==> config.mk <==
export PLATFORM = ihp-sg13g2
export DESIGN_NAME = bit_serializer
export DESIGN_NICKNAME = d
export VERILOG_FILES = /design/src/rtl/bit_serializer_pkg.sv /design/src/rtl/ser_shreg.sv /design/src/rtl/bit_serializer.sv
export SDC_FILE = /design/constraint.sdc
export NUM_CORES = 1
export LEC_CHECK = 0
export ABC_AREA = 1
export BUFFER_PORTS_ARGS = -buffer_cell sg13g2_buf_2
export CAP_MARGIN = 25
export CORE_MARGIN = 20
export CORE_UTILIZATION = 53
export DETAILED_ROUTE_END_ITERATION = 10
export MAX_ROUTING_LAYER = Metal4
export PLACE_DENSITY = 0.83
export SKIP_CTS_REPAIR_TIMING = 1
export SLEW_MARGIN = 0
export SYNTH_ARGS = -nofsm -noshare
export SYNTH_HDL_FRONTEND = slang
export SYNTH_HIERARCHICAL = 1
export SYNTH_SLANG_ARGS = --single-unit
==> constraint.sdc <==
create_clock -name clk -period 1.1 [get_ports clk]
set_input_delay 0.33 -clock clk [delete_from_list [all_inputs] [get_ports clk]]
set_output_delay 0.33 -clock clk [all_outputs]
set_load 0.03 [all_outputs]
==> src/rtl/bit_serializer_pkg.sv <==
// bit_serializer_pkg: shared FSM states and default sizes for the bit serializer
package bit_serializer_pkg;
    typedef enum logic [1:0] {IDLE, SHIFT, GAP} state_t;
    localparam int DEF_WIDTH = 8;
    localparam int DEF_GAP = 0;
endpackage

==> src/rtl/ser_shreg.sv <==
// ser_shreg: loadable shift register emitting one bit per shift from the end chosen at load
module ser_shreg import bit_serializer_pkg::*; #(
    parameter int WIDTH = DEF_WIDTH
) (
    input  logic             clk,
    input  logic             rst,
    input  logic             load,
    input  logic             shift,
    input  logic             msb_first,
    input  logic [WIDTH-1:0] data_in,
    output logic             ser
);
    logic [WIDTH-1:0] q;
    logic dir;
    always_ff @(posedge clk) begin
        if (rst) begin
            q <= '0;
            dir <= 1'b0;
        end else if (load) begin
            q <= data_in;
            dir <= msb_first;
        end else if (shift) begin
            q <= dir ? q << 1 : q >> 1;
        end
    end
    assign ser = dir ? q[WIDTH-1] : q[0];
endmodule

==> src/rtl/bit_serializer.sv <==
// bit_serializer: turns handshaked words of 1..WIDTH bits into a gapless serial bit stream
module bit_serializer import bit_serializer_pkg::*; #(
    parameter int WIDTH = DEF_WIDTH,
    parameter int GAP = DEF_GAP
) (
    input  logic                       clk,
    input  logic                       rst,
    input  logic                       load_valid,
    output logic                       load_ready,
    input  logic [WIDTH-1:0]           data_in,
    input  logic [$clog2(WIDTH+1)-1:0] len,
    input  logic                       msb_first,
    output logic                       x,
    output logic                       x_valid,
    output logic                       done,
    output logic                       busy
);
    localparam int LW = $clog2(WIDTH+1);
    localparam int GW = GAP > 0 ? $clog2(GAP+1) : 1;
    state_t state;
    logic [LW-1:0] cnt, n;
    logic [GW-1:0] gcnt;
    logic [WIDTH-1:0] aligned;
    logic xfer, last, ser;
    always_comb begin
        n = (len == '0 || int'(len) > WIDTH) ? LW'(WIDTH) : len;
        // msb-first words are left-aligned so bit n-1 sits at the top of the register
        aligned = msb_first ? data_in << (WIDTH - int'(n)) : data_in;
        last = state == SHIFT && cnt == LW'(1);
        load_ready = !rst && (state == IDLE || (GAP == 0 && last));
        xfer = load_valid && load_ready;
        x = x_valid & ser;
    end
    always_ff @(posedge clk) begin
        if (rst) begin
            state <= IDLE;
            cnt <= '0;
            gcnt <= '0;
            x_valid <= 1'b0;
            done <= 1'b0;
            busy <= 1'b0;
        end else if (xfer) begin
            state <= SHIFT;
            cnt <= n;
            x_valid <= 1'b1;
            done <= n == LW'(1);
            busy <= 1'b1;
        end else if (last) begin
            state <= GAP > 0 ? bit_serializer_pkg::GAP : IDLE;
            cnt <= '0;
            gcnt <= GW'(GAP);
            x_valid <= 1'b0;
            done <= 1'b0;
            busy <= GAP > 0;
        end else if (state == SHIFT) begin
            cnt <= cnt - 1'b1;
            done <= cnt == LW'(2);
        end else if (state == bit_serializer_pkg::GAP) begin
            if (gcnt == GW'(1)) begin
                state <= IDLE;
                busy <= 1'b0;
            end
            gcnt <= gcnt - 1'b1;
        end
    end
    ser_shreg #(.WIDTH(WIDTH)) u_shreg (
        .clk(clk),
        .rst(rst),
        .load(xfer),
        .shift(state == SHIFT),
        .msb_first(msb_first),
        .data_in(aligned),
        .ser(ser)
    );
endmodule

After elaboration in Yosys (flattened, before gate mapping)
Cells that the tools add are included.
- flip-flop bits (word level): 18
- bits of input ports: 16
- logic and storage cells: 50
- add/sub/neg operators: 2
- order comparisons: 1
- eq/ne operators: 5
- shift-type cells: 1
- muxes and demuxes: 16
- bitwise operators: 2
- reductions and logical operators: 15
- operators by type and width (cell ; number):
    8-bit 2-to-1 mux ; 4
    8-bit by 32-bit << shifter with 8-bit output ; 1
    4-bit 2-to-1 mux ; 4
    3-bit nonzero test ; 3
    4-bit by 1-bit equality test with 1-bit output (second input constant) ; 2
    1-bit 2-to-1 mux ; 8
    3-bit AND reduction ; 2
    4-bit by 4-bit subtractor with 5-bit output (first input constant) ; 1
    4-bit by 2-bit equality test with 1-bit output (second input constant) ; 1
    4-bit greater-than comparator (second input constant) ; 1
    4-bit logical NOT ; 1
    2-bit nonzero test ; 2
    4-bit by 1-bit subtractor with 4-bit output (second input constant) ; 1
    1-bit logical AND ; 3
    3-bit by 2-bit inequality test with 1-bit output (second input constant) ; 1
    2-bit logical NOT ; 1
    1-bit logical OR ; 2
    2-bit inequality test (second input constant) ; 1
    1-bit AND ; 1
    1-bit logical NOT ; 1
    1-bit NOT ; 1

Longest topological paths before layout
Gate-level depths: netlist of run 1.
- depth in word-level cells: 7
- mapped depth: 13
- depth with buffers taken out: 12

Modules after synthesis
The synthesis of run 1 kept the hierarchy.
- by module, submodules not included (module ; instances ; cells an instance ; area an instance (um^2) ; seq. area each (um^2)):
    bit_serializer ; 1 ; 139 ; 1351.7 ; 293.9
    ser_shreg ; 1 ; 88 ; 1110.4 ; 440.9

Worst setup path before layout of run 1
Ideal clock, no wire load.
- path type: flip-flop to flip-flop
- from: register, netlist name busy
- to: register u_shreg.q[0]
- library setup time: 0.120 ns
- arrival time: 1.064 ns
- required time: 0.980 ns
- setup slack: -0.083 ns
- cell stages (with the launch flop): 10
- buffers on the path: 2
- clock period less this slack: 1.183 ns
- cells stage by stage: dfrbpq_1 > nand2_2 > nand3_1 > buf_4 > inv_2 > buf_16 > nor2_2 > nor2b_1 > nor2_1 > nor2_1
- RTL lines (element ; line ; RTL):
    end signal, assigned ; ser_shreg.sv:20 ; q <= data_in;
    end signal, assigned ; ser_shreg.sv:23 ; q <= dir ? q << 1 : q >> 1;
    end, declared ; ser_shreg.sv:13 ; logic [WIDTH-1:0] q;

Final worst setup path of run 1
- from: register cnt[0]
- to: output load_ready
- longest elaborated chain between the ends: 4
- ends and longest elaborated chain (element ; line ; RTL):
    start, declared ; bit_serializer.sv:21 ; logic [LW-1:0] cnt, n;
    start signal, assigned ; bit_serializer.sv:44 ; cnt <= n;
    start signal, assigned ; bit_serializer.sv:56 ; cnt <= cnt - 1'b1;
    4-bit by 1-bit equality test with 1-bit output ; bit_serializer.sv:29 ; last = state == SHIFT && cnt == LW'(1);
    1-bit logical AND ; bit_serializer.sv:29 ;
    1-bit logical OR ; bit_serializer.sv:30 ; load_ready = !rst && (state == IDLE || (GAP == 0 && last));
    1-bit logical AND ; bit_serializer.sv:30 ;
    end, declared ; bit_serializer.sv:9 ; output logic load_ready,
Every way passes these cells.

==> flow_summary.json, run 1 <==
{
  "io_buffers": 20,
  "die-area_um2": 11700,
  "path_clk_slew_ns": 0.06,
  "avgRoutedWirePerCell_um": 17.2,
  "fmax_ghz": 0.824,
  "final_cell_mix": "nand2_1 (58), buf_1 (39), buf_2 (28)",
  "pin_count": 21,
  "wl_metal3_um": 2180,
  "dr.pass1.iters": 4,
  "yosys_warnings": 4,
  "hold_viol": 0,
  "cap_violations": 0,
  "dr.first_iter.drc_count": 104,
  "antenna_found_initial": 0,
  "grt_pass1_vias": 1570,
  "antenna_left": 0,
  "finClkSkew_ns": 0.0145,
  "p_total_uw": 1500,
  "syn_inst": 227,
  "taps": 0,
  "finalNonFillerCells": 310,
  "start_util": 0.566,
  "cts-root-buf": "buf_2",
  "p_per_area_nw_per_um2": 451,
  "totalWireLength_um": 5330,
  "routedLengthmetal2_um": 2830,
  "finalMaxSlewViolations": 0,
  "final.period_utilization": 1.10,
  "relSlewSlack": 0.906,
  "slowest_delay_ns": 0.20,
  "cts_made_buffers": 5,
  "layout_setup_ws_ns": -0.113,
  "gp_congestion": 0.642,
  "cts_tree": "done",
  "fin_nets": 325,
  "drc_errors": 0,
  "die_x_um": 108,
  "htreeDepth": 2,
  "cts_num_sinks": 15,
  "endpoint_kind": "output port",
  "worst_pin_slew_ns": 0.236,
  "rsz0062_at_grt": "true",
  "netlist_area_um2": 2460,
  "r2r_slack_ns": -0.04,
  "wl_metal4_um": 321,
  "synth_cell_types": 26,
  "path_buf_inv": 4,
  "place_ws_ns": -0.312,
  "critPathKind": "reg2out",
  "hold_path_class": "reg2reg",
  "syn_area_per_cell_um2": 10.8,
  "nFillCells": 237,
  "ir_drop_v": 0.00790,
  "crit_arrival_ns": 0.88,
  "crit_cells": 8,
  "dp_cells": 287,
  "overflow": 0,
  "cp-start-kind": "flop",
  "ys_ff_latch": 15,
  "violations": "setup timing",
  "post-route-min-period_ns": 1.21,
  "grt_first_pass_wirelength_um": 8410,
  "synthToLayoutAreaGrowth_pct": 35.4,
  "clk_latency_ns": 0.19,
  "diodes": 0,
  "final_common_cell": "nand2_1",
  "path_cells": "inv_2 -> nor2_2 -> nand2_2 -> nand2_2 -> buf_2 -> inv_2 -> nor2_2 -> buf_8",
  "via_per_inst": 5.20,
  "drv_fanout": 0,
  "die_h_um": 108,
  "vias": 1613,
  "critPathTopFamily": "buffers and inverters",
  "rr_worst_depth": 12,
  "rows": 17,
  "core_um2": 4350,
  "dp_hpwl_um": 3820,
  "path_max_fanout": 3,
  "grt_start_max_net_pins": 9,
  "status": "finished, violations left",
  "leakage_uw": 0.0791,
  "slowest_stage": "dfrbpq_2",
  "cp_data_required_time_ns": 0.77,
  "clockBufferDepth": 2,
  "hold_depth": 3,
  "setup_viol_count_final": 9,
  "drive_above_1_share": 0.271,
  "synthFlopType": "dfrbpq_1",
  "seq_area_frac_synth": 0.298,
  "grtUsageTotal": 0.0852
}
==> routing by layer <==
| layer | global-route usage | part of all wire | vias up |
|---|---|---|---|
| Metal3 | 0.0900 | 0.41 | 54 |
| Metal2 | 0.160 | 0.53 | 697 |
| Metal5 | - | 0 | - |
| Metal4 | 0.00405 | 0.060 | 0 |
| Metal1 | - | - | 862 |
==> logic make-up (layout without fill, tap and decap cells) <==
group	Yosys count	in the layout	share of synthesized area
simple gates	143	143	0.460
xor+xnor	2	2	0.0118
flops	15	15	0.298
buf+inv	36	106	0.111
other cells	2	15	0.00590
mux	1	1	0.00737
compound gates	28	28	0.105
==> Yosys cell counts, types with 2 or more instances <==
| master | instances | area share |
|---|---|---|
| a21oi_1 | 12 | 0.044 |
| dfrbpq_1 | 15 | 0.30 |
| inv_1 | 28 | 0.062 |
| inv_2 | 3 | 0.0088 |
| nand2_1 | 71 | 0.21 |
| nand2_2 | 2 | 0.0088 |
| nand2b_1 | 3 | 0.011 |
| nand3_1 | 14 | 0.052 |
| nor2_1 | 31 | 0.091 |
| nor2_2 | 4 | 0.018 |
| nor2b_1 | 12 | 0.044 |
| nor3_1 | 4 | 0.015 |
| o21ai_1 | 14 | 0.052 |
| tiehi | 2 | 0.0059 |
==> state kept, by name, summed over array words and instances, names as in the netlist <==
name,cells
u_shreg/dir,1
busy,1
done,1
cnt,4
u_shreg/q,8
==> power by group <==
part           total (uW)  switching [uW]  internal [uW]
Sequential            823            23.6            800
Clock                 253             140            113
Combinational         428             235            193
==> layout make-up <==
type | count | area (um^2) | share of cell area
clock inverters | 1 | 5.44 | 0.00163
inverters | 31 | 191 | 0.0572
clock buffers | 7 | 59.9 | 0.0180
repair buffers | 67 | 655 | 0.197
flip-flops and latches | 15 | 740 | 0.222
multi-input cells | 174 | 1570 | 0.472
tie cells | 15 | 109 | 0.0327
==> worst register-to-register path, stage by stage, from the launching register on <==
cell and delay (ns):
dfrbpq_2 0.20, inv_2 0.03, nor2_2 0.07, nand2_2 0.06, nand2_2 0.04, nand3_1 0.14, inv_2 0.12, nor2_2 0.09
buf_1 0.09, nand2_2 0.03, nand2_2 0.05, nor2_2 0.05, nor2_1 0.03
==> worst paths after layout <==
path / from / end
setup / recovery: cnt[0]$_SDFFE_PP0P_ / load_ready
hold / removal: u_shreg/q[3]$_SDFFE_PP0P_ / u_shreg/q[3]$_SDFFE_PP0P_
setup reg to reg: cnt[0]$_SDFFE_PP0P_ / u_shreg/q[0]$_SDFFE_PP0P_
hold reg to reg: u_shreg/q[3]$_SDFFE_PP0P_ / u_shreg/q[3]$_SDFFE_PP0P_
==> stage by stage <==
stage / setup TNS (ns) / util / cell area, um^2 / hold slack, ns
6_report: -0.338 / 0.766 / 3330 / 0.397
5_1_grt: -1.20 / 0.766 / 3330 / 0.409
4_1_cts: -0.726 / 0.683 / 2970 / 0.387
3_5_place_dp: -1.92 / 0.668 / 2900 / 0.358
3_3_place_gp: -1.59 / 0.668 / 2900 / 0.357
2_1_floorplan: -0.0302 / - / 2580 / 0.335
Power figures use the tool's default switching activity.
==> inputs of run 2 (changes only) <==
--- a/config.mk
+++ b/config.mk
@@ -11,7 +11,6 @@
 export CORE_MARGIN = 20
 export CORE_UTILIZATION = 53
 export DETAILED_ROUTE_END_ITERATION = 10
-export MAX_ROUTING_LAYER = Metal4
 export PLACE_DENSITY = 0.83
 export SKIP_CTS_REPAIR_TIMING = 1
 export SLEW_MARGIN = 0
==> flow_summary.json, run 2 (synthesis results as in run 1) <==
{
  "ir_drop_v": 0.00787,
  "clockBufferDepth": 2,
  "power.internal_uw": 1110,
  "grt_pass1_vias": 1559,
  "place_ws_ns": -0.312,
  "design_area_um2": 3330,
  "top_register": "u_shreg/q",
  "grt_first_pass_wirelength_um": 8400,
  "cp_data_required_time_ns": 0.77,
  "status": "finished, violations left",
  "clkPwrFrac": 0.169,
  "fin_nets": 325,
  "reg_top3": "u_shreg/q (8), cnt (4)",
  "slowest_stage": "dfrbpq_2",
  "vias": 1632,
  "critPathTopFamily": "buffers and inverters",
  "start_util": 0.566,
  "drv_fanout": 0,
  "die-area_um2": 11700,
  "p_total_uw": 1510,
  "slowest_delay_ns": 0.20,
  "post-route-min-period_ns": 1.21,
  "multi_input_area_um2": 1570,
  "fmax_ghz": 0.825,
  "drc_errors": 0,
  "rows": 17,
  "crit_arrival_ns": 0.88,
  "finClkSkew_ns": 0.0168,
  "hold_path_class": "reg2reg",
  "cts_made_buffers": 5,
  "dp_hpwl_um": 3820,
  "avgRoutedWirePerCell_um": 17.2,
  "via_per_inst": 5.26,
  "cts_num_sinks": 15,
  "critPathLaunch": "cnt[0]$_SDFFE_PP0P_",
  "hold_start": "u_shreg/q[3]$_SDFFE_PP0P_",
  "fin_util": 0.766,
  "overflow": 0,
  "p_sw_uw": 400,
  "relSlewSlack": 0.907,
  "p_per_area_nw_per_um2": 452,
  "cts_tree": "done",
  "totalWireLength_um": 5320,
  "nFillCells": 237,
  "die_h_um": 108,
  "taps": 0,
  "antenna_found_initial": 0,
  "htreeDepth": 2,
  "reg2reg_from": "cnt[0]$_SDFFE_PP0P_",
  "wl_metal3_um": 2180,
  "cap_violations": 0,
  "power_frac_seq": 0.547,
  "worst_pin_slew_ns": 0.233,
  "die_x_um": 108,
  "endpoint_kind": "output port",
  "placed_cell_area_um2": 2900,
  "finalMaxSlewViolations": 0,
  "path_clk_slew_ns": 0.06,
  "routedLengthmetal2_um": 2890,
  "gp_congestion": 0.519,
  "path_cells": "inv_2 -> nor2_2 -> nand2_2 -> nand2_2 -> buf_2 -> inv_2 -> nor2_2 -> buf_8",
  "routed.top_layer": "Metal4",
  "path_max_fanout": 3,
  "p_comb_frac": 0.285,
  "layout_setup_ws_ns": -0.113,
  "regArea_um2": 740,
  "leakage_uw": 0.0791,
  "core_um2": 4350,
  "dr.pass1.iters": 4,
  "clk_latency_ns": 0.19,
  "wl_metal4_um": 252,
  "io_buffers": 20,
  "cp-start-kind": "flop",
  "grtUsageTotal": 0.0609,
  "pin_count": 21,
  "path_buf_inv": 4,
  "diodes": 0,
  "drive_above_1_share": 0.271,
  "antenna_left": 0,
  "rsz0062_at_grt": "true",
  "dr.first_iter.drc_count": 126,
  "final_cell_mix": "nand2_1 (58), buf_1 (39), buf_2 (28)",
  "setup_viol_count_final": 9,
  "final_common_cell": "nand2_1",
  "final.period_utilization": 1.10,
  "violations": "setup timing",
  "synthToLayoutAreaGrowth_pct": 35.4,
  "hold_viol": 0,
  "finalSetupTns_ns": -0.330,
  "largest_reg_flops": 8,
  "switching_share": 0.266,
  "grt_start_max_net_pins": 9,
  "cts-root-buf": "buf_2",
  "critPathKind": "reg2out"
}
run 2: layout make-up:
class	instances	share of cell area
Inverter	31	0.0572
Sequential cell	15	0.222
Clock inverter	1	0.00163
Tie cell	15	0.0327
Clock buffer	7	0.0180
Timing Repair Buffer	67	0.197
Multi-Input combinational cell	174	0.472
run 2: worst reg2reg max path: stages (launching register included):
cell	delay, ns
dfrbpq_2	0.20
inv_2	0.03
nor2_2	0.07
nand2_2	0.06
nand2_2	0.04
nand3_1	0.13
inv_2	0.12
nor2_2	0.10
buf_1	0.09
nand2_2	0.03
nand2_2	0.04
nor2_2	0.05
nor2_1	0.03
run 2: path summary, 6_finish.rpt:
check / end / slack [ns] / cells after the start
setup / recovery: load_ready / -0.11 / 8
hold / removal: u_shreg/q[3]$_SDFFE_PP0P_ / 0.40 / 3
setup reg to reg: u_shreg/q[0]$_SDFFE_PP0P_ / -0.04 / 12
hold reg to reg: u_shreg/q[3]$_SDFFE_PP0P_ / 0.40 / 3
run 2: stage by stage:
stage	hold WS, ns	instances
2_1_floorplan	0.335	240
3_5_place_dp	0.358	287
5_1_grt	0.409	310
6_report	0.397	310
4_1_cts	0.387	295
3_3_place_gp	0.357	287
run 2: power by group through the flow:
stage	combinational (uW)	clock (uW)	sequential, uW
2_1_floorplan	235	0	835
3_3_place_gp	333	0	831
3_5_place_dp	338	0	833
4_1_cts	341	256	821
5_1_grt	475	285	825
6_report	429	254	823
run 2: routing by layer:
layer   track usage  vias to the layer above
Metal2        0.159                      721
Metal3       0.0903                       48
Metal4      0.00405                        0
Metal5            0                        -
Metal1            -                      863
